### src/rtl/spi_flash_pkg.sv
// spi_flash_pkg: shared definitions for the SPI flash target.
//   - Opcode constants for the commands the target answers.
//   - state_t: protocol state of the target (exported on dbg_state).
//   - id_byte(): byte returned at a given position of an ID response.
package spi_flash_pkg;

  localparam logic [7:0] CMD_READ      = 8'h03;
  localparam logic [7:0] CMD_FAST_READ = 8'h0B;
  localparam logic [7:0] CMD_RDID      = 8'h9F;
  localparam logic [7:0] CMD_RES       = 8'hAB;

  typedef enum logic [2:0] {
    IDLE,
    CMD,
    ADDR,
    DUMMY,
    READ,
    ID,
    IGNORE
  } state_t;

  // RDID returns the three ID bytes MSB first and then 0xFF forever.
  // RES answers three dummy byte slots with 0xFF, then repeats the low ID byte.
  // idx saturates at 3, which is the steady-state byte for both commands.
  function automatic logic [7:0] id_byte(input logic [23:0] id,
                                         input logic        res,
                                         input logic [1:0]  idx);
    logic [7:0] b;
    b = 8'hFF;
    if (res) begin
      if (idx == 2'd3) b = id[7:0];
    end else begin
      case (idx)
        2'd0:    b = id[23:16];
        2'd1:    b = id[15:8];
        2'd2:    b = id[7:0];
        default: b = 8'hFF;
      endcase
    end
    return b;
  endfunction

endpackage

### src/rtl/spi_pin_sync.sv
// spi_pin_sync: brings asynchronous SPI target pins into the clk domain.
// Ports:
//   clk, rst            system clock, synchronous active-high reset
//   sclk, cs, mosi      raw SPI pins (cs active low)
//   sclk_rise/fall      one-cycle strobes on synchronized sclk edges
//   cs_level            synchronized cs level (1 = deselected)
//   cs_fall             one-cycle strobe when the target becomes selected
//   mosi_level          synchronized mosi, aligned with the sclk strobes
// The cs chain resets to "selected" so that a master already holding cs low
// across reset produces no fall; a new transaction needs a real high->low.
module spi_pin_sync (
  input  logic clk,
  input  logic rst,
  input  logic sclk,
  input  logic cs,
  input  logic mosi,
  output logic sclk_rise,
  output logic sclk_fall,
  output logic cs_level,
  output logic cs_fall,
  output logic mosi_level
);

  logic [1:0] sclk_s;
  logic [1:0] cs_s;
  logic [1:0] mosi_s;
  logic       sclk_h;
  logic       cs_h;

  always_ff @(posedge clk) begin
    if (rst) begin
      sclk_s <= 2'b00;
      cs_s   <= 2'b00;
      mosi_s <= 2'b00;
      sclk_h <= 1'b0;
      cs_h   <= 1'b0;
    end else begin
      sclk_s <= {sclk_s[0], sclk};
      cs_s   <= {cs_s[0], cs};
      mosi_s <= {mosi_s[0], mosi};
      sclk_h <= sclk_s[1];
      cs_h   <= cs_s[1];
    end
  end

  assign sclk_rise  = sclk_s[1] & ~sclk_h;
  assign sclk_fall  = ~sclk_s[1] & sclk_h;
  assign cs_level   = cs_s[1];
  assign cs_fall    = ~cs_s[1] & cs_h;
  assign mosi_level = mosi_s[1];

endmodule

### src/rtl/spi_flash_target.sv
// spi_flash_target: SPI mode-0 flash responder backed by a memory read port.
// Answers READ (0x03), RDID (0x9F) and RES (0xAB); FAST_READ (0x0B) is
// accepted only when SPI_FLASH_TARGET_FAST_READ_EN is defined.
// Ports:
//   clk, rst             system clock (>= 8x f_sclk), sync active-high reset
//   f_sclk, f_cs, f_mosi asynchronous SPI pins from the master (f_cs active low)
//   f_miso, f_miso_oe    response bit and its pad enable
//   mem_req, mem_addr    read strobe and byte address
//   mem_rdata            read data, valid exactly MEM_LAT cycles after mem_req
//   busy                 synchronized f_cs is low
//   dbg_state            current protocol state
// Memory handshake: mem_req is a single-cycle strobe with mem_addr valid in
// the same cycle; there is no ready, and mem_rdata is taken exactly MEM_LAT
// cycles later without any stall.
module spi_flash_target
  import spi_flash_pkg::*;
#(
  parameter int          ADDR_W   = 24,
  parameter int          MEM_LAT  = 1,
  parameter logic [23:0] JEDEC_ID = 24'hEF4016
) (
  input  logic              clk,
  input  logic              rst,
  input  logic              f_sclk,
  input  logic              f_cs,
  input  logic              f_mosi,
  output logic              f_miso,
  output logic              f_miso_oe,
  output logic              mem_req,
  output logic [ADDR_W-1:0] mem_addr,
  input  logic [7:0]        mem_rdata,
  output logic              busy,
  output state_t            dbg_state
);

  logic sclk_rise, sclk_fall, cs_hi, cs_fall, mosi_s;

  spi_pin_sync u_sync (
    .clk        (clk),
    .rst        (rst),
    .sclk       (f_sclk),
    .cs         (f_cs),
    .mosi       (f_mosi),
    .sclk_rise  (sclk_rise),
    .sclk_fall  (sclk_fall),
    .cs_level   (cs_hi),
    .cs_fall    (cs_fall),
    .mosi_level (mosi_s)
  );

  state_t             state_q, state_d;
  logic [22:0]        sr;        // incoming bits; 23 kept, the 24th is mosi_s
  logic [4:0]         bit_cnt;   // rises seen in the current state
  logic [7:0]         tx_sr;     // outgoing byte, MSB leaves first
  logic [2:0]         tx_cnt;    // bits shifted out of tx_sr
  logic [1:0]         id_cnt;    // ID response byte position, saturates at 3
  logic [1:0]         id_nxt;
  logic               is_res;
  logic [MEM_LAT-1:0] rv_pipe;   // mem_req delayed to the data-valid cycle
`ifdef SPI_FLASH_TARGET_FAST_READ_EN
  logic               is_fast;
`endif

  logic [7:0]  cmd_byte;
  logic [23:0] addr_word;
  logic        cmd_done, addr_done, dummy_done, last_bit_fall;

  assign cmd_byte      = {sr[6:0], mosi_s};
  assign addr_word     = {sr, mosi_s};
  assign cmd_done      = (state_q == CMD)   && sclk_rise && (bit_cnt == 5'd7);
  assign addr_done     = (state_q == ADDR)  && sclk_rise && (bit_cnt == 5'd23);
  assign dummy_done    = (state_q == DUMMY) && sclk_rise && (bit_cnt == 5'd7);
  assign last_bit_fall = sclk_fall && (tx_cnt == 3'd7);
  assign id_nxt        = (id_cnt == 2'd3) ? 2'd3 : id_cnt + 2'd1;
  assign dbg_state     = state_q;

  always_ff @(posedge clk) begin
    if (rst) state_q <= IDLE;
    else     state_q <= state_d;
  end

  always_comb begin
    state_d = state_q;
    if (cs_hi) begin
      state_d = IDLE;
    end else begin
      case (state_q)
        IDLE: if (cs_fall) state_d = CMD;
        CMD: if (cmd_done) begin
          case (cmd_byte)
            CMD_READ:          state_d = ADDR;
`ifdef SPI_FLASH_TARGET_FAST_READ_EN
            CMD_FAST_READ:     state_d = ADDR;
`endif
            CMD_RDID, CMD_RES: state_d = ID;
            default:           state_d = IGNORE;
          endcase
        end
        ADDR: if (addr_done) begin
`ifdef SPI_FLASH_TARGET_FAST_READ_EN
          state_d = is_fast ? DUMMY : READ;
`else
          state_d = READ;
`endif
        end
        DUMMY: if (dummy_done) state_d = READ;
        default: ;
      endcase
    end
  end

  always_ff @(posedge clk) begin
    if (rst) begin
      f_miso    <= 1'b1;
      f_miso_oe <= 1'b0;
      mem_req   <= 1'b0;
      mem_addr  <= '0;
      busy      <= 1'b0;
      bit_cnt   <= 5'd0;
      sr        <= '0;
      tx_sr     <= 8'h00;
      tx_cnt    <= 3'd0;
      id_cnt    <= 2'd0;
      is_res    <= 1'b0;
      rv_pipe   <= '0;
`ifdef SPI_FLASH_TARGET_FAST_READ_EN
      is_fast   <= 1'b0;
`endif
    end else begin
      mem_req <= 1'b0;
      rv_pipe <= (rv_pipe << 1) | MEM_LAT'(mem_req);
      busy    <= ~cs_hi;

      if (state_d != state_q) bit_cnt <= 5'd0;
      else if (sclk_rise)     bit_cnt <= bit_cnt + 5'd1;

      if (cs_hi) begin
        // Deselect wins over any coincident sclk edge; a partial byte is dropped.
        sr        <= '0;
        tx_cnt    <= 3'd0;
        f_miso    <= 1'b1;
        f_miso_oe <= 1'b0;
      end else begin
        if (sclk_rise) sr <= {sr[21:0], mosi_s};

        if (cmd_done) begin
          is_res <= (cmd_byte == CMD_RES);
          id_cnt <= 2'd0;
          tx_cnt <= 3'd0;
          tx_sr  <= id_byte(JEDEC_ID, cmd_byte == CMD_RES, 2'd0);
`ifdef SPI_FLASH_TARGET_FAST_READ_EN
          is_fast <= (cmd_byte == CMD_FAST_READ);
`endif
        end

        if (addr_done) begin
          mem_addr <= addr_word[ADDR_W-1:0];
          tx_cnt   <= 3'd0;
`ifdef SPI_FLASH_TARGET_FAST_READ_EN
          if (!is_fast) mem_req <= 1'b1;
`else
          mem_req <= 1'b1;
`endif
        end

        if (dummy_done) mem_req <= 1'b1;

        // With clk >= 8x f_sclk a memory load never coincides with a fall.
        if (rv_pipe[MEM_LAT-1] && state_q == READ) begin
          tx_sr <= mem_rdata;
        end else if (sclk_fall && (state_q == READ || state_q == ID)) begin
          f_miso    <= tx_sr[7];
          f_miso_oe <= 1'b1;
          tx_cnt    <= tx_cnt + 3'd1;
          if (state_q == ID && last_bit_fall) begin
            tx_sr  <= id_byte(JEDEC_ID, is_res, id_nxt);
            id_cnt <= id_nxt;
          end else begin
            tx_sr <= {tx_sr[6:0], 1'b0};
          end
          // Prefetch the next byte while the last bit of this one is on the wire.
          if (state_q == READ && last_bit_fall) begin
            mem_req  <= 1'b1;
            mem_addr <= mem_addr + 1'b1;
          end
        end
      end
    end
  end

endmodule
### config.mk
export PLATFORM = asap7
export DESIGN_NAME = spi_flash_target
export DESIGN_NICKNAME = d
export VERILOG_FILES = /design/src/rtl/spi_flash_pkg.sv /design/src/rtl/spi_pin_sync.sv /design/src/rtl/spi_flash_target.sv
export SDC_FILE = /design/constraint.sdc
export NUM_CORES = 1
export LEC_CHECK = 0
export BUFFER_PORTS_ARGS = -buffer_cell BUFx2_ASAP7_75t_R
export CORE_MARGIN = 2.5
export CORE_UTILIZATION = 35
export CORNER = BC
export DETAILED_ROUTE_END_ITERATION = 8
export GPL_TIMING_DRIVEN = 0
export PLACE_DENSITY_LB_ADDON = 0.1
export SLEW_MARGIN = 20
export SYNTH_ARGS = -nofsm -noshare
export SYNTH_HDL_FRONTEND = slang
export SYNTH_HIERARCHICAL = 1
export SYNTH_MINIMUM_KEEP_SIZE = 0
export SYNTH_SLANG_ARGS = --single-unit
### constraint.sdc
# times in ps, capacitances in fF
create_clock -name clk -period 550 [get_ports clk]
set_clock_uncertainty 15 [all_clocks]
set_input_delay 55 -clock clk [delete_from_list [all_inputs] [get_ports clk]]
set_output_delay 55 -clock clk [all_outputs]
set_load 1 [all_outputs]
### asap7_excerpts/config.mk
# Some lines of asap7/config.mk
# The design's config.mk overrides what is set with ?=.
export DONT_USE_CELLS          = *x1p*_ASAP7* *xp*_ASAP7*
export DONT_USE_CELLS          += SDF* ICG*
export IO_PLACER_H             ?= M4
export IO_PLACER_V             ?= M5
export PLACE_DENSITY ?= 0.60
export MIN_ROUTING_LAYER       ?= M2
export MIN_CLK_ROUTING_LAYER   ?= M4
export MAX_ROUTING_LAYER       ?= M7
### asap7_excerpts/tech.lef
# Some lines of asap7/lef/asap7_tech_1x_201209.lef
LAYER M1
  TYPE ROUTING ;
  DIRECTION VERTICAL ;
  PITCH 0.036 ;
  WIDTH 0.018 ;
END M1
LAYER M2
  TYPE ROUTING ;
  DIRECTION HORIZONTAL ;
  WIDTH 0.018 ;
  PITCH 0.045 0.036 ;
END M2
LAYER M3
  TYPE ROUTING ;
  DIRECTION VERTICAL ;
  PITCH 0.036 ;
  WIDTH 0.018 ;
END M3
LAYER M4
  TYPE ROUTING ;
  DIRECTION HORIZONTAL ;
  PITCH 0.048 ;
  WIDTH 0.024 ;
END M4
LAYER M5
  TYPE ROUTING ;
  DIRECTION VERTICAL ;
  PITCH 0.048 ;
  WIDTH 0.024 ;
END M5
LAYER M6
  TYPE ROUTING ;
  DIRECTION HORIZONTAL ;
  PITCH 0.064 ;
  WIDTH 0.032 ;
END M6
LAYER M7
  TYPE ROUTING ;
  DIRECTION VERTICAL ;
  PITCH 0.064 ;
  WIDTH 0.032 ;
  TYPE ROUTING ;
  DIRECTION VERTICAL ;
END M7
# Some lines of asap7/lef/asap7sc7p5t_28_R_1x_220121a.lef
SITE asap7sc7p5t
  CLASS CORE ;
  SIZE 0.054 BY 0.270 ;
END asap7sc7p5t
### asap7_excerpts/setRC.tcl
# Some lines of asap7/setRC.tcl
# kohm/um and fF/um, for estimates until the routed wires are extracted.
set_layer_rc -layer M2 -resistance 4.62311E-02 -capacitance 1.84542E-01
set_layer_rc -layer M3 -resistance 3.63251E-02 -capacitance 1.53955E-01
set_layer_rc -layer M4 -resistance 2.03083E-02 -capacitance 1.89434E-01
set_layer_rc -layer M5 -resistance 1.93005E-02 -capacitance 1.71593E-01
set_layer_rc -layer M6 -resistance 1.18619E-02 -capacitance 1.76146E-01
set_layer_rc -layer M7 -resistance 1.25311E-02 -capacitance 1.47030E-01
set_wire_rc -signal -resistance 3.23151E-02 -capacitance 1.73323E-01
set_wire_rc -clock -resistance 5.13971E-02 -capacitance 1.44549E-01
### asap7_excerpts/cells.lib
/* Excerpt of the cell library that the flow read, with its values unchanged. Cells: for some kinds
   of gate, the type with the most total area after synthesis of run 1. Some cells of the worst
   setup path after layout of run 1 are included. Some of that path's arcs have their delay table,
   with only the index points near the path's slews and loads. Where several tables fit an arc's
   edges, the slowest sets its delay; tables that set no delay on this path are left out. The other
   tables are samples, cut to their first index points. Units and nominal conditions, the same in
   each file, are given once. Everything else is left out. */
/* asap7/lib/NLDM/asap7sc7p5t_AO_RVT_FF_nldm_211120.lib.gz */
library (asap7sc7p5t_AO_RVT_FF_nldm_211120) {
  delay_model : table_lookup;
  capacitive_load_unit (1,ff);
  leakage_power_unit : "1pW";
  time_unit : "1ps";
  voltage_unit : "1V";
  nom_temperature : 0;
  nom_voltage : 0.77;
  operating_conditions (PVT_0P77V_0C) {
    process : 1;
    temperature : 0;
    voltage : 0.77;
  }
  lu_table_template (delay_template_7x7_x1) {
    variable_1 : input_net_transition;
    variable_2 : total_output_net_capacitance;
  }
  cell (AO221x1_ASAP7_75t_R) {
    area : 0.1458;
    pin (Y) {
      direction : output;
      function : "(A1 * A2) + (B1 * B2) + (C)";
      max_capacitance : 46.08;
      timing () {
        related_pin : "C";
        timing_sense : positive_unate;
        timing_type : combinational;
        when : "(A1 * !A2 * B1 * !B2)";
        cell_fall (delay_template_7x7_x1) {
          index_1 ("10, 20, 40, 80");
          index_2 ("0.72, 1.44");
          values ( \
            "22.1031, 24.6781", \
            "24.3661, 26.9338", \
            "28.2095, 30.8302", \
            "34.0068, 36.7538" \
          );
        }
      }
    }
    pin (A1) {
      direction : input;
      capacitance : 0.524398;
    }
    pin (A2) {
      direction : input;
      capacitance : 0.490212;
    }
    pin (B1) {
      direction : input;
      capacitance : 0.570435;
    }
    pin (B2) {
      direction : input;
      capacitance : 0.537586;
    }
    pin (C) {
      direction : input;
      capacitance : 0.534412;
    }
  }
}
/* asap7/lib/NLDM/asap7sc7p5t_INVBUF_RVT_FF_nldm_220122.lib.gz */
library (asap7sc7p5t_INVBUF_RVT_FF_nldm_211120) {
  lu_table_template (delay_template_7x7_x1) {
    variable_1 : input_net_transition;
    variable_2 : total_output_net_capacitance;
  }
  cell (BUFx2_ASAP7_75t_R) {
    area : 0.0729;
    pin (Y) {
      direction : output;
      function : "A";
      max_capacitance : 92.16;
      timing () {
        related_pin : "A";
        timing_sense : positive_unate;
        timing_type : combinational;
        cell_rise (delay_template_7x7_x1) {
          index_1 ("5, 10, 20, 40");
          index_2 ("2.88, 5.76, 11.52");
          values ( \
            "15.1458, 19.2469, 27.0069", \
            "16.6819, 20.7855, 28.5441", \
            "19.4002, 23.4934, 31.2509", \
            "23.184, 27.2907, 35.1222" \
          );
        }
      }
    }
    pin (A) {
      direction : input;
      capacitance : 0.577042;
    }
  }
  cell (INVx3_ASAP7_75t_R) {
    area : 0.0729;
    pin (Y) {
      direction : output;
      function : "!A";
      max_capacitance : 92.16;
      timing () {
        related_pin : "A";
        timing_sense : negative_unate;
        timing_type : combinational;
        cell_fall (delay_template_7x7_x1) {
          index_1 ("20, 40, 80");
          index_2 ("5.76, 11.52, 23.04");
          values ( \
            "11.5694, 16.7122, 25.6521", \
            "14.8628, 21.7159, 32.1808", \
            "18.9832, 28.1473, 41.9186" \
          );
        }
      }
    }
    pin (A) {
      direction : input;
      capacitance : 1.95945;
    }
  }
}
/* asap7/lib/NLDM/asap7sc7p5t_OA_RVT_FF_nldm_211120.lib.gz */
library (asap7sc7p5t_OA_RVT_FF_nldm_211120) {
  cell (OA211x2_ASAP7_75t_R) {
    area : 0.11664;
    leakage_power () {
      value : 109.87;
    }
    pin (Y) {
      direction : output;
      function : "(A1 * B * C) + (A2 * B * C)";
      max_capacitance : 92.16;
    }
    pin (A1) {
      direction : input;
      capacitance : 0.541166;
    }
    pin (A2) {
      direction : input;
      capacitance : 0.570419;
    }
    pin (B) {
      direction : input;
      capacitance : 0.437017;
    }
    pin (C) {
      direction : input;
      capacitance : 0.447261;
    }
  }
}
/* asap7/lib/NLDM/asap7sc7p5t_SIMPLE_RVT_FF_nldm_211120.lib.gz */
library (asap7sc7p5t_SIMPLE_RVT_FF_nldm_250407) {
  lu_table_template (delay_template_7x7) {
    variable_1 : input_net_transition;
    variable_2 : total_output_net_capacitance;
  }
  power_lut_template (power_template_7x7) {
    variable_1 : input_transition_time;
    variable_2 : total_output_net_capacitance;
  }
  cell (NAND2x1_ASAP7_75t_R) {
    area : 0.08748;
    cell_leakage_power : 73.0228;
    leakage_power () {
      value : 73.0228;
    }
    pin (Y) {
      direction : output;
      function : "(!A) + (!B)";
      max_capacitance : 46.08;
      internal_power () {
        related_pin : "B";
        rise_power (power_template_7x7) {
          index_1 ("5, 10, 20");
          index_2 ("0.72, 1.44, 2.88");
          values ( \
            "0.258992, 0.283162, 0.305277", \
            "0.236216, 0.257186, 0.281577", \
            "0.228164, 0.240709, 0.257539" \
          );
        }
      }
    }
    pin (A) {
      direction : input;
      capacitance : 1.07898;
    }
    pin (B) {
      direction : input;
      capacitance : 1.08055;
    }
  }
  cell (NOR2x1_ASAP7_75t_R) {
    area : 0.08748;
    pin (Y) {
      direction : output;
      function : "(!A * !B)";
      max_capacitance : 46.08;
      timing () {
        related_pin : "B";
        timing_sense : negative_unate;
        timing_type : combinational;
        cell_rise (delay_template_7x7) {
          index_1 ("20, 40");
          index_2 ("0.72, 1.44");
          values ( \
            "9.11875, 11.9025", \
            "11.4874, 15.1058" \
          );
        }
      }
    }
    pin (A) {
      direction : input;
      capacitance : 1.08944;
    }
    pin (B) {
      direction : input;
      capacitance : 1.10419;
    }
  }
}
/* asap7/lib/NLDM/asap7sc7p5t_SEQ_RVT_FF_nldm_220123.lib */
library (asap7sc7p5t_SEQ_RVT_FF_nldm_220123) {
  lu_table_template (delay_template_7x7) {
    variable_1 : input_net_transition;
    variable_2 : total_output_net_capacitance;
  }
  power_lut_template (passive_power_template_7x1) {
    variable_1 : input_transition_time;
  }
  cell (DFFHQNx1_ASAP7_75t_R) {
    area : 0.2916;
    leakage_power () {
      value : 150.698;
    }
    pin (QN) {
      direction : output;
      function : "IQN";
      max_capacitance : 46.08;
      timing () {
        related_pin : "CLK";
        timing_sense : non_unate;
        timing_type : rising_edge;
        cell_fall (delay_template_7x7) {
          index_1 ("10, 20, 40, 80");
          index_2 ("1.44, 2.88, 5.76, 11.52");
          values ( \
            "37.3171, 43.095, 51.954, 66.7169", \
            "40.0331, 45.8049, 54.6668, 69.46", \
            "43.9543, 49.7248, 58.5865, 73.3693", \
            "49.1282, 54.8955, 63.7651, 78.5317" \
          );
        }
      }
    }
    pin (CLK) {
      direction : input;
      capacitance : 0.52201;
      internal_power () {
        when : "(!D * !QN)";
        fall_power (passive_power_template_7x1) {
          index_1 ("5, 10");
          values ( \
            "0.729938, 0.724046" \
          );
        }
      }
    }
    pin (D) {
      direction : input;
      capacitance : 0.62135;
    }
    ff (IQN,IQNN) {
      clocked_on : "CLK";
      next_state : "!D";
    }
  }
}
Yosys cells after proc, flatten, opt, wreduce, memory -nomap -nowiden. Cells that the tools add are included.

Bits in registers: 82. Input port bits: 13.

Add/sub/neg operators: 4. Equal/unequal tests: 16. Mux-type cells: 33. Bitwise gates (word level): 7. Reductions and logical operators: 21.

Operator list (number): $mux W24 (4); $mux W8 (6); $mux W3 (9); $add A24 B1 Y24 const B (1); $pmux W8 S3 (1); $eq A8 B8 Y1 const B (2); $pmux W3 S4 (1); $logic_and A1 B1 Y1 (11); $mux W2 (5); $eq A3 B3 Y1 const B (3); $eq A8 B2 Y1 const B (1); $eq A2 B2 Y1 const B (3); $eq A3 B2 Y1 const B (2); $pmux W3 S2 (1); $reduce_and A2 Y1 (3); $reduce_or A2 Y1 (3); $add A5 B1 Y5 const B (1); $eq A5 B3 Y1 const B (1); $eq A5 B5 Y1 const B (1); $mux W1 (5); $mux W5 (1); $not A1 Y1 (4); $add A3 B1 Y3 const B (1); $and A1 B1 Y1 (3); 8 further kinds (8).

Longest topological paths before layout. Gate-level depths: netlist of run 1.

Word-level depth: 9. Gate-level depth with buffers: 10. Gate-level depth less buffers: 8.

By module. Netlist of run 1, hierarchy kept.

Modules (own cells, without submodules): spi_flash_target (instances 1, cells an instance 495, area each 60.667 um2); spi_pin_sync (instances 1, cells an instance 24, area each 3.864 um2).

Worst setup path after synthesis of run 1. Ideal clock, no wire load.

Path type: register to register. Start point: register u_sync.sclk_h. End point: register tx_sr[3]. Library setup time: 15.3 ps. Data arrival time: 215.4 ps. Slack: 304.3 ps. Stages on the path, launching flop included: 11. Buffers on the path: 2. Cells stage by stage: DFFHQNx1 -> INVx1 -> NOR2x1 -> BUFx2 -> INVx3 -> OR4x1 -> OR4x1 -> AO21x1 -> BUFx2 -> AO32x1 -> NOR2x1.

Word-level cells in the longest chain between the ends: 6. Elaborated cells between the ends (all ways): 13.

Ends and longest elaborated chain: start: declaration (RTL line spi_pin_sync.sv:27) `logic sclk_h;`; start signal: assignment (RTL line spi_pin_sync.sv:41) `sclk_h <= sclk_s[1];`; $not A1 Y1 (RTL line spi_pin_sync.sv:46) `assign sclk_rise = sclk_s[1] & ~sclk_h;`; $and A1 B1 Y1 (RTL line spi_pin_sync.sv:46); named net sclk_rise (RTL line spi_flash_target.sv:36) `logic sclk_rise, sclk_fall, cs_hi, cs_fall, mosi_s;`; $logic_and A1 B1 Y1 (2 in series) (RTL line spi_flash_target.sv:70) `assign cmd_done = (state_q == CMD) && sclk_rise && (bit_cnt == 5'd7);`; $reduce_bool A3 Y1 (no source line); $reduce_and A2 Y1 (no source line); end signal: assignment (RTL line spi_flash_target.sv:150) `tx_sr <= id_byte(JEDEC_ID, cmd_byte == CMD_RES, 2'd0);`; end signal: assignment (RTL line spi_flash_target.sv:170) `tx_sr <= mem_rdata;`; end signal: assignment (RTL line spi_flash_target.sv:176) `tx_sr <= id_byte(JEDEC_ID, is_res, id_nxt);`; end: declaration (RTL line spi_flash_target.sv:54) `logic [7:0] tx_sr;`.

The timed path passes the listed nets, and every way through them passes these cells. A chain may end at the register's enable or synchronous reset.

Worst setup path in the final report of run 1.
Start point: register u_sync.sclk_s[1]. End point: register tx_sr[6].

Elaborated cells between the ends (all ways): 13.

RTL lines: start: declaration (RTL line spi_pin_sync.sv:24) `logic [1:0] sclk_s;`; start signal: assignment (RTL line spi_pin_sync.sv:38) `sclk_s <= {sclk_s[0], sclk};`; $and A1 B1 Y1 (RTL line spi_pin_sync.sv:46); named net sclk_rise (RTL line spi_flash_target.sv:36); $logic_and A1 B1 Y1 (2 in series) (RTL line spi_flash_target.sv:70); $reduce_bool A3 Y1 (no source line); $reduce_and A2 Y1 (no source line).

The timed path passes the listed nets, and every way through them passes these cells.

Cells and area after synthesis of run 1, for the excerpt's cell types.
Instances and area: DFFHQNx1 (number 82, area of all instances 23.911 um2); NAND2x1 (number 60, area of all instances 5.249 um2); OA211x2 (number 31, area of all instances 3.616 um2); BUFx2 (number 29, area of all instances 2.114 um2); NOR2x1 (number 24, area of all instances 2.100 um2); AO221x1 (number 9, area of all instances 1.312 um2); INVx3 (number 2, area of all instances 0.146 um2); types not in the excerpt (34) (number 282, area of all instances 26.084 um2); all cells (number 519, area of all instances 64.531 um2).

Worst setup path after layout of run 1, arc by arc. Extracted parasitics: loads include the wires, and delays are computed at the effective capacitance, not at the whole load.

Path type: register to register. Launch clock arrival: 48.5 ps.

Arc by arc: DFFHQNx1 (timing arc CLK -> QN, edges rise -> fall, input wire delay 0.0 ps, slew at the input 20.1 ps, load 3.07 fF, arc delay 46.3 ps, output arrival 94.8 ps); NOR2x1 (timing arc B -> Y, edges fall -> rise, input wire delay 0.2 ps, slew at the input 26.1 ps, load 0.65 fF, arc delay 9.6 ps, output arrival 104.5 ps); BUFx2 (timing arc A -> Y, edges rise -> rise, input wire delay 0.1 ps, slew at the input 12.1 ps, load 6.58 fF, arc delay 22.2 ps, output arrival 126.8 ps); INVx3 (timing arc A -> Y, edges rise -> fall, input wire delay 0.4 ps, slew at the input 23.1 ps, load 11.45 fF, arc delay 16.5 ps, output arrival 143.8 ps); OR4x1 (timing arc A -> Y, edges fall -> fall, input wire delay 0.6 ps, slew at the input 25.1 ps, load 2.80 fF, arc delay 33.9 ps, output arrival 178.3 ps); OR4x1 (timing arc B -> Y, edges fall -> fall, input wire delay 0.3 ps, slew at the input 21.2 ps, load 1.77 fF, arc delay 30.9 ps, output arrival 209.5 ps); AO21x1 (timing arc A1 -> Y, edges fall -> fall, input wire delay 0.3 ps, slew at the input 15.8 ps, load 0.60 fF, arc delay 17.1 ps, output arrival 226.8 ps); BUFx2 (timing arc A -> Y, edges fall -> fall, input wire delay 0.0 ps, slew at the input 6.7 ps, load 8.65 fF, arc delay 22.4 ps, output arrival 249.2 ps); AO221x1 (timing arc C -> Y, edges fall -> fall, input wire delay 2.2 ps, slew at the input 27.3 ps, load 1.31 fF, arc delay 27.8 ps, output arrival 279.2 ps); AOI21x1 (timing arc A1 -> Y, edges fall -> rise, input wire delay 0.1 ps, slew at the input 12.0 ps, load 0.69 fF, arc delay 8.2 ps, output arrival 287.6 ps).

Data arrival time: 287.6 ps. Required time: 572.6 ps. Slack: 285.0 ps.

==> results.txt, run 1 <==
Yosys cell types: 41
M4 routed WL: 134 µm
final number of setup-violating endpoints: 0
H-Tree Depth: 3
antenna viol nets, final: 0
P&R area growth vs syn: 13.2%
placed cell count: 659
initial DRC count: 90
design area: 73.0 µm²
Synth Cell Area: 64.5 µm²
first-pass GRT wire length: 2380 µm
Max Fclk: 3770 MHz
Seq cells post-synth: 82
final core utilization: 40.9%
crit path max fanout: 10
net count after synthesis: 532
Worst Path Required: 573 ps
most frequent cell after synthesis: DFFHQNx1
Max Cap Viol: 0
Initial Util: 36.1%
drt wl/cell: 2.29 µm
Max stage delay cell, worst path: DFFHQNx1
I/O pins: 44
Total Power: 0.446 mW
Avg Vias per Cell: 7.13
yosys warns: 33
Async S/R FF share, synth: 0%
# rows: 49
die area: 345 µm²
Post-CTS Setup Inserts: 0
Die X-Extent: 18.6 µm
CP bufs+invs: 3
slew margin rel.: 84.1%
fill count: 909
clock transition at the registers of the reported paths: 20 ps
drt first pass iters: 4
ANT cells: 0
most instantiated cells after synthesis: DFFHQNx1 (82), INVx1 (70), NAND2x1 (60)
worst-margin pin slew: 50.9 ps
synthesized area per cell: 0.124 µm²
Hold Violations, Final: 0
register area share after synthesis: 37.1%
CTS tree: built
M3 wire length: 707 µm
# port buffers: 42
Hold WC Path Type: primary input to flop
final WL: 1560 µm
Post-Place Setup Slack: 286 ps
pin count of the biggest net entering global routing: 15
final net count: 589
RSZ-0062 raised after global routing: no
worst-skew pair later-pin latency: 49 ps
WL M2: 676 µm
setup TNS: 0 ps
period utilization: 48.2%
layout cell share with drive strength beyond 1: 32.4%
root buf cell: BUFx4
via count: 4840
Area after DPL: 70.5 µm²
Mapped Cells: 519
Setup WS post-layout: 285 ps
Clock Path Buffers: 2
crit path kind: flop to flop
status: finished clean
CP Capture Type: flop
hpwl dp: 1170 µm
Die Y: 18.6 µm
GRT Util Overall: 5.44%
drt drc: 0
pwr/cell area: 6110 nW/µm²
CTS buffer count: 9
post-cts sizing count: 0
Non-Filler Instances: 679
RePlAce Congestion: 0.567
Primary FF master, synth: DFFHQNx1
Pleak: 48.0 nW
hold_ws: 9.51 ps
largest cells by area after synthesis: DFFHQNx1 (37%), NAND2x1 (8.1%), OA211x2 (5.6%)
Critical Path Max Stage Delay: 46 ps
Worst EP arrival: 288 ps
clk sinks: 82
share of the synthesized area in the top cell type: 37.1%
vias in the first global route: 4383
Worst IR Drop VDD: 1560 µV
critical path's top delay family: simple AND/OR/NAND/NOR gates
grt ovf: 0
Core Region: 179 µm²
crit path time final: 265 ps
Slew Limit Fails: 0
CP Launch Type: flop
crit-path cells: NOR2x1, BUFx2, INVx3, OR4x1, OR4x1, AO21x1, BUFx2, AO221x1, AOI21x1
Synth area leader: DFFHQNx1
-- repair_timing --
item | 4_1_cts | 5_1_grt
hold endpoints to repair | 8 | 0
setup endpoints to repair | 0 | 0
hold buffers | 4 | 0
-- power breakdown --
part           switching, mW  total, mW  leakage, nW  internal (mW)
Sequential           0.00377      0.232         13.4          0.228
Combinational         0.0156     0.0273         32.6         0.0116
Clock                 0.0868      0.187         1.98         0.0999
-- layer usage --
layer / part of all wire [%] / global-route usage, % / vias to the layer above
M4: 8.6 / 2.11 / 34
M1: - / - / 1910
M5: 2.4 / 1.27 / 0
M2: 43 / 12.9 / 2670
M6: 0 / 0 / 0
M3: 45 / 10.2 / 226
M7: 0 / 0 / -
-- state kept, by name, summed over array words and instances (netlist names), 2 cells and up --
signal         flops
bit_cnt            5
dbg_state          3
id_cnt             2
mem_addr          24
sr                23
tx_cnt             3
tx_sr              8
u_sync/cs_s        2
u_sync/mosi_s      2
u_sync/sclk_s      2
-- tightest hold or removal path, stage by stage --
cell and delay, ps:
BUFx2 11, BUFx6f 13, NOR2x1 7
-- final timing paths --
| check | start | depth (start not counted) | slack, ps | to |
|---|---|---|---|---|
| max | u_sync/sclk_s[1]$_SDFF_PP0_ | 9 | 285 | tx_sr[6]$_SDFFE_PP0P_ |
| min | rst | 3 | 10 | u_sync/sclk_s[1]$_SDFF_PP0_ |
| max reg2reg | u_sync/sclk_s[1]$_SDFF_PP0_ | 9 | 285 | tx_sr[6]$_SDFFE_PP0P_ |
| min reg2reg | u_sync/sclk_s[0]$_SDFF_PP0_ | 1 | 18 | u_sync/sclk_s[1]$_SDFF_PP0_ |
-- cells in the final DEF, fill, tap and decap left out, types with 7 or more instances in the layout --
master and count:
OA21x2 17, AOI21x1 17, AOI221x1 8, OAI21x1 7, AO21x1 36, AO32x1 11
OR2x2 8, AND2x2 14, AND3x1 13, OR4x1 13, OR3x1 16, BUFx4 9
AND4x1 11, AO221x1 9, NOR2x1 24, OA211x2 31, NAND2x1 60, BUFx2 75
DFFHQNx1 82, INVx1 70
-- area by class of cell --
class	instances	area (µm²)	share of cell area [%]
plain buffers	33	2.58	3.53
clock buffers	13	2.03	2.77
clock inverters	3	0.277	0.379
inverters	74	3.37	4.61
multi-input cells	330	34.7	47.5
flip-flops and latches	82	23.9	32.7
well taps	98	2.86	3.91
repair buffers	46	3.35	4.59
-- kinds of logic after synthesis --
family,after synthesis,share of synthesized area (%)
AND/OR/NAND/NOR,177,25.7
buffers and inverters,107,9.22
AO/OA/AOI/OAI,146,26.3
XOR/XNOR,7,1.76
flip-flops,82,37.1
(Power assumes the default switching activity.)
==> inputs of run 2 (changes only) <==
- clock period: 550 -> 230 ps (I/O delays scaled with it)
==> run 2 against run 1 <==
The flow now finishes with violations (negative setup slack); sequential cell count unchanged; sequential power up 140%; global-route usage up 0.12 points; critical path depth unchanged; combinational power rose to 2.9 times the previous value; sequential share of layout area down 2.0 points; core utilization up 2.7 points; clock power up 100%; die area unchanged; critical path type unchanged; largest power group unchanged.
==> results.txt, run 2 (synthesized netlist as in run 1, its figures left out) <==
status: finished with violations
failing checks: negative setup slack
drt wl/cell: 2.21 µm
Slew Limit Fails: 0
hpwl dp: 1170 µm
Critical Path Max Stage Delay: 45 ps
P&R area growth vs syn: 20.6%
pin count of the biggest net entering global routing: 15
period utilization: 105%
commonest cells after routing, fill and taps aside: BUFx2 (95), DFFHQNx1 (81), INVx1 (70)
fill count: 964
worst-skew pair later-pin latency: 50 ps
Avg Vias per Cell: 6.89
CP Launch Type: flop
CTS buffer count: 9
Biggest register: mem_addr
Post-Place Setup Slack: -22.0 ps
worst-margin pin slew: 52.0 ps
GRT Util Overall: 5.56%
Largest register FFs: 24
I/O pins: 44
Die X-Extent: 18.6 µm
clock transition at the registers of the reported paths: 21 ps
Worst EP arrival: 266 ps
RR Startpoint: u_sync/sclk_s[1]$_SDFF_PP0_
critical path's top delay family: simple AND/OR/NAND/NOR gates
CTS tree: built
RePlAce Congestion: 0.565
pwr/cell area: 13000 nW/µm²
Area after DPL: 70.7 µm²
Die Y: 18.6 µm
crit path kind: flop to flop
final net count: 640
antenna viol nets, final: 0
crit path max fanout: 4
reg-to-reg slack, setup: -10 ps
Setup WS post-layout: -10.4 ps
CP bufs+invs: 3
# rows: 49
most common cell after layout, fill and taps aside: BUFx2
layout cell share with drive strength beyond 1: 39.1%
Max Fclk: 4160 MHz
Worst IR Drop VDD: 4830 µV
CP Capture Type: flop
RSZ-0062 raised after global routing: yes
Total Power: 1.02 mW
Max Cap Viol: 0
root buf cell: BUFx4
first-pass GRT wire length: 2430 µm
clk sinks: 82
area occupied by multi-input gates: 35.2 µm²
drt first pass iters: 4
Hold Violations, Final: 0
hold endpoint: u_sync/mosi_s[0]$_SDFF_PP0_
die area: 345 µm²
largest registers: mem_addr x24, sr x23, tx_sr x8
Initial Util: 36.1%
final number of setup-violating endpoints: 10
Worst Path Required: 255 ps
Hold WC Path Type: primary input to flop
reg-to-reg critical path endpoint: tx_sr[3]$_SDFFE_PP0P_
Min-Delay Path Depth: 5
r2r worst-path depth: 9
initial DRC count: 107
min-delay src: f_mosi
setup TNS: -58.2 ps
crit-path cells: NOR2x1, BUFx6f, INVx8, OR4x1, OR4x1, AO21x2, BUFx2, AO32x1, NOR2x1
slew margin rel.: 83.7%
Core Region: 179 µm²
crit path time final: 240 ps
design area: 77.8 µm²
grt ovf: 0
final WL: 1610 µm
ANT cells: 0
Pleak: 53.8 nW
Max stage delay cell, worst path: DFFHQNx1
# port buffers: 42
Clock Path Buffers: 2
H-Tree Depth: 3
via count: 5033
Reg area: 23.9 µm²
vias in the first global route: 4484
drt drc: 0
## run 2: layer usage
| metal | vias up | GRT usage [%] | wire, µm |
|---|---|---|---|
| M1 | 2010 | - | - |
| M5 | 0 | 1.24 | 31 |
| M6 | 0 | 0 | 0 |
| M4 | 34 | 1.97 | 131 |
| M7 | - | 0 | 0 |
| M2 | 2772 | 13.2 | 702 |
| M3 | 217 | 10.6 | 745 |
## run 2: how the worst max path moves through the flow
stage                                start                         to  slack (ps)  depth (start not counted)
2_1_floorplan     mem_addr[0]$_SDFFE_PP0N_  mem_addr[19]$_SDFFE_PP0N_         -10                          7
3_3_place_gp      mem_addr[0]$_SDFFE_PP0N_  mem_addr[19]$_SDFFE_PP0N_         -21                          7
3_5_place_dp      mem_addr[2]$_SDFFE_PP0N_  mem_addr[19]$_SDFFE_PP0N_         -22                          7
4_1_cts           u_sync/sclk_h$_SDFF_PP0_      tx_sr[1]$_SDFFE_PP0P_          -9                         10
5_1_grt        u_sync/sclk_s[1]$_SDFF_PP0_      tx_sr[1]$_SDFFE_PP0P_         -16                          9
6_report       u_sync/sclk_s[1]$_SDFF_PP0_      tx_sr[3]$_SDFFE_PP0P_         -10                          9
## run 2: layout make-up
type / instances / area share [%]
tap: 98 / 3.67
clock buffer: 11 / 1.84
clock inverter: 5 / 0.543
buffer: 33 / 4.01
timing repair buffer: 97 / 9.52
multi-input combinational: 330 / 45.2
sequential: 82 / 30.7
inverter: 74 / 4.44
## run 2: repair_timing
action                                 4_1_cts  5_1_grt
pin swaps                                   11        8
setup endpoints to repair                   35       34
endpoints found under the hold margin       20        0
hold buffers                                31        0
gates cloned                                 1        0
gates resized for setup                     16       12
setup buffers                               12       11
## run 2: worst register-to-register path, delay by kind of cell, from the launching register on
family	cells	stage delay, ps
and+or+nand+nor	4	83
AOI/OAI and AO/OA	2	48
DFF	1	45
buffers and inverters	3	41
## run 2: per-stage QoR
step / util (%) / hold WS [ps] / cells
2_1_floorplan: - / 9.14 / 519
5_1_grt: 43.6 / 1.60 / 730
3_3_place_gp: 39.6 / 17.7 / 659
4_1_cts: 42.8 / 1.31 / 719
3_5_place_dp: 39.6 / 18.0 / 659
6_report: 43.6 / 3.78 / 730
## run 2: report_power, final
group	leakage [nW]	switching (mW)	total (mW)	internal (mW)
registers	13.5	0.00898	0.555	0.546
logic	38.8	0.0410	0.0784	0.0374
clock network	1.49	0.211	0.382	0.171
==> inputs of run 3 (changes only) <==
- ABC_CLOCK_PERIOD_IN_PS: not set -> 230
- CAP_MARGIN: not set -> 20
- PLACE_DENSITY: not set -> 0.67
- PLACE_DENSITY_LB_ADDON: 0.1 -> not set
==> run 3 against run 2 <==
Combinational power down 2%; via count is 0.85% higher; global-route usage down 0.16 points; register-to-register slack improved by 6 ps; sequential share of layout area fell by 0.36 points; sequential cell count unchanged; hold slack better by 0.16 ps; die area did not move; critical path depth unchanged; the run still ends with negative setup slack unresolved; critical endpoint is now tx_sr[1]$_SDFFE_PP0P_; wire length decreased by 5.7%; worst setup slack improved by 6.4 ps; cell count rose by 0.68%.
==> results.txt, run 3 (synthesized netlist as in run 1, its figures left out) <==
Critical Path Max Stage Delay: 45 ps
M4 routed WL: 130 µm
commonest cells after routing, fill and taps aside: BUFx2 (92), DFFHQNx1 (80), INVx1 (70)
GRT M2 Usage: 12.1%
most common cell after layout, fill and taps aside: BUFx2
worst-skew pair later-pin latency: 49 ps
Hold Violations, Final: 0
root buf cell: BUFx4
final net count: 645
clk sinks: 82
crit path time final: 234 ps
initial DRC count: 132
period utilization: 102%
RSZ-0062 raised after global routing: yes
Max stage delay cell, worst path: DFFHQNx1
Slew Limit Fails: 0
M3 wire length: 757 µm
via count: 5076
Worst Path Required: 251 ps
M4 usage: 1.34%
P&R area growth vs syn: 22.1%
first-pass GRT wire length: 2400 µm
hpwl dp: 1130 µm
crit-path cells: NOR2x1, BUFx6f, INVx6, OR4x1, OR4x1, AO21x2, BUFx6f, AO221x1, AOI21x1
Die X-Extent: 18.6 µm
drt drc: 0
Pleak: 55.4 nW
Initial Util: 36.1%
layout cell share with drive strength beyond 1: 39.7%
Hold WC Path Type: primary input to flop
slew margin rel.: 84.0%
Core Region: 179 µm²
ANT cells: 0
Biggest register: mem_addr
Clock Path Buffers: 2
CTS tree: built
Worst IR Drop VDD: 5130 µV
failing checks: negative setup slack
WL M2: 597 µm
crit path kind: flop to flop
Total Power: 1.08 mW
largest registers: mem_addr x24, sr x23, tx_sr x8
Max Fclk: 4270 MHz
worst-margin pin slew: 51.2 ps
status: finished with violations
GRT Util Overall: 5.40%
Worst EP arrival: 255 ps
RePlAce Congestion: 0.544
Largest register FFs: 24
final WL: 1520 µm
Die Y: 18.6 µm
antenna viol nets, final: 0
layer with the highest usage: M2
# port buffers: 42
Setup WS post-layout: -4.07 ps
Post-Place Setup Slack: -23.4 ps
setup TNS: -9.60 ps
Max Cap Viol: 0
pwr/cell area: 13700 nW/µm²
crit path max fanout: 5
I/O pins: 44
drt wl/cell: 2.07 µm
H-Tree Depth: 3
Avg Vias per Cell: 6.91
drt first pass iters: 4
CP Capture Type: flop
pin count of the biggest net entering global routing: 14
vias in the first global route: 4702
CP Launch Type: flop
clock transition at the registers of the reported paths: 19 ps
grt ovf: 0
fill count: 866
final number of setup-violating endpoints: 5
die area: 345 µm²
GR Util M3: 11.0%
CTS buffer count: 9
# rows: 49
==> run 3: cell types whose count changed in the layout (fill, tap and decap cells not counted), moves of 3 or more <==
cell / change
BUFx12: +3
INVx3: -3
BUFx2: -3
BUFx3: +9
==> run 3: final timing paths <==
kind | cells after the start | slack, ps | end | startpoint
worst max register to register | 9 | -4 | tx_sr[1]$_SDFFE_PP0P_ | u_sync/sclk_s[1]$_SDFF_PP0_
worst min register to register | 1 | 18 | u_sync/mosi_s[1]$_SDFF_PP0_ | u_sync/mosi_s[0]$_SDFF_PP0_
worst max-delay path | 9 | -4 | tx_sr[1]$_SDFFE_PP0P_ | u_sync/sclk_s[1]$_SDFF_PP0_
worst min-delay path | 5 | 4 | u_sync/mosi_s[0]$_SDFF_PP0_ | f_mosi
==> run 3: where the power goes <==
group          leakage, nW  total, mW  switching, mW  internal [mW]
registers             13.5      0.555        0.00891          0.546
logic                 39.9     0.0765         0.0400         0.0364
clock network         2.00      0.450          0.197          0.253
==> run 3: critical path: cells and delay by family (launching register included) <==
family                 cells  cell delay [ps]
buffers and inverters      3               35
flip-flops                 1               45
AO/OA/AOI/OAI              3               54
AND/OR/NAND/NOR            3               71
==> run 3: per-stage QoR <==
stage                     hold slack, ps  cell area [µm²]  util, %  std cells
after floorplan                     9.14             64.8        -        519
after global placement              17.8             70.7     39.6        659
after detailed placement            17.8             70.7     39.6        659
after CTS                           2.04             77.0     43.1        720
after global routing                1.74             78.8     44.1        735
final                               3.94             78.8     44.1        735
==> run 3: timing repair <==
action,CTS,global route
endpoints found under the setup margin,34,33
resized for setup,13,15
pin swaps,4,6
setup buffers,16,15
hold endpoints to repair,20,0
hold buffers,28,0
cloned,1,0
==> run 3: cell type report <==
cell class,instances,area (µm²),area share (%)
Clock buffer,15,2.20,2.79
Multi-Input combinational cell,330,35.2,44.7
Timing Repair Buffer,102,7.96,10.1
Clock inverter,1,0.102,0.130
Sequential cell,82,23.9,30.4
Buffer,33,3.09,3.92
Tap cell,98,2.86,3.63
Inverter,74,3.43,4.35
==> run 3: routing by layer <==
| layer | part of all wire [%] | vias to the layer above |
|---|---|---|
| M4 | 8.6 | 49 |
| M5 | 2.2 | 0 |
| M7 | 0 | - |
| M6 | 0 | 0 |
| M3 | 50 | 296 |
| M1 | - | 2019 |
| M2 | 39 | 2712 |
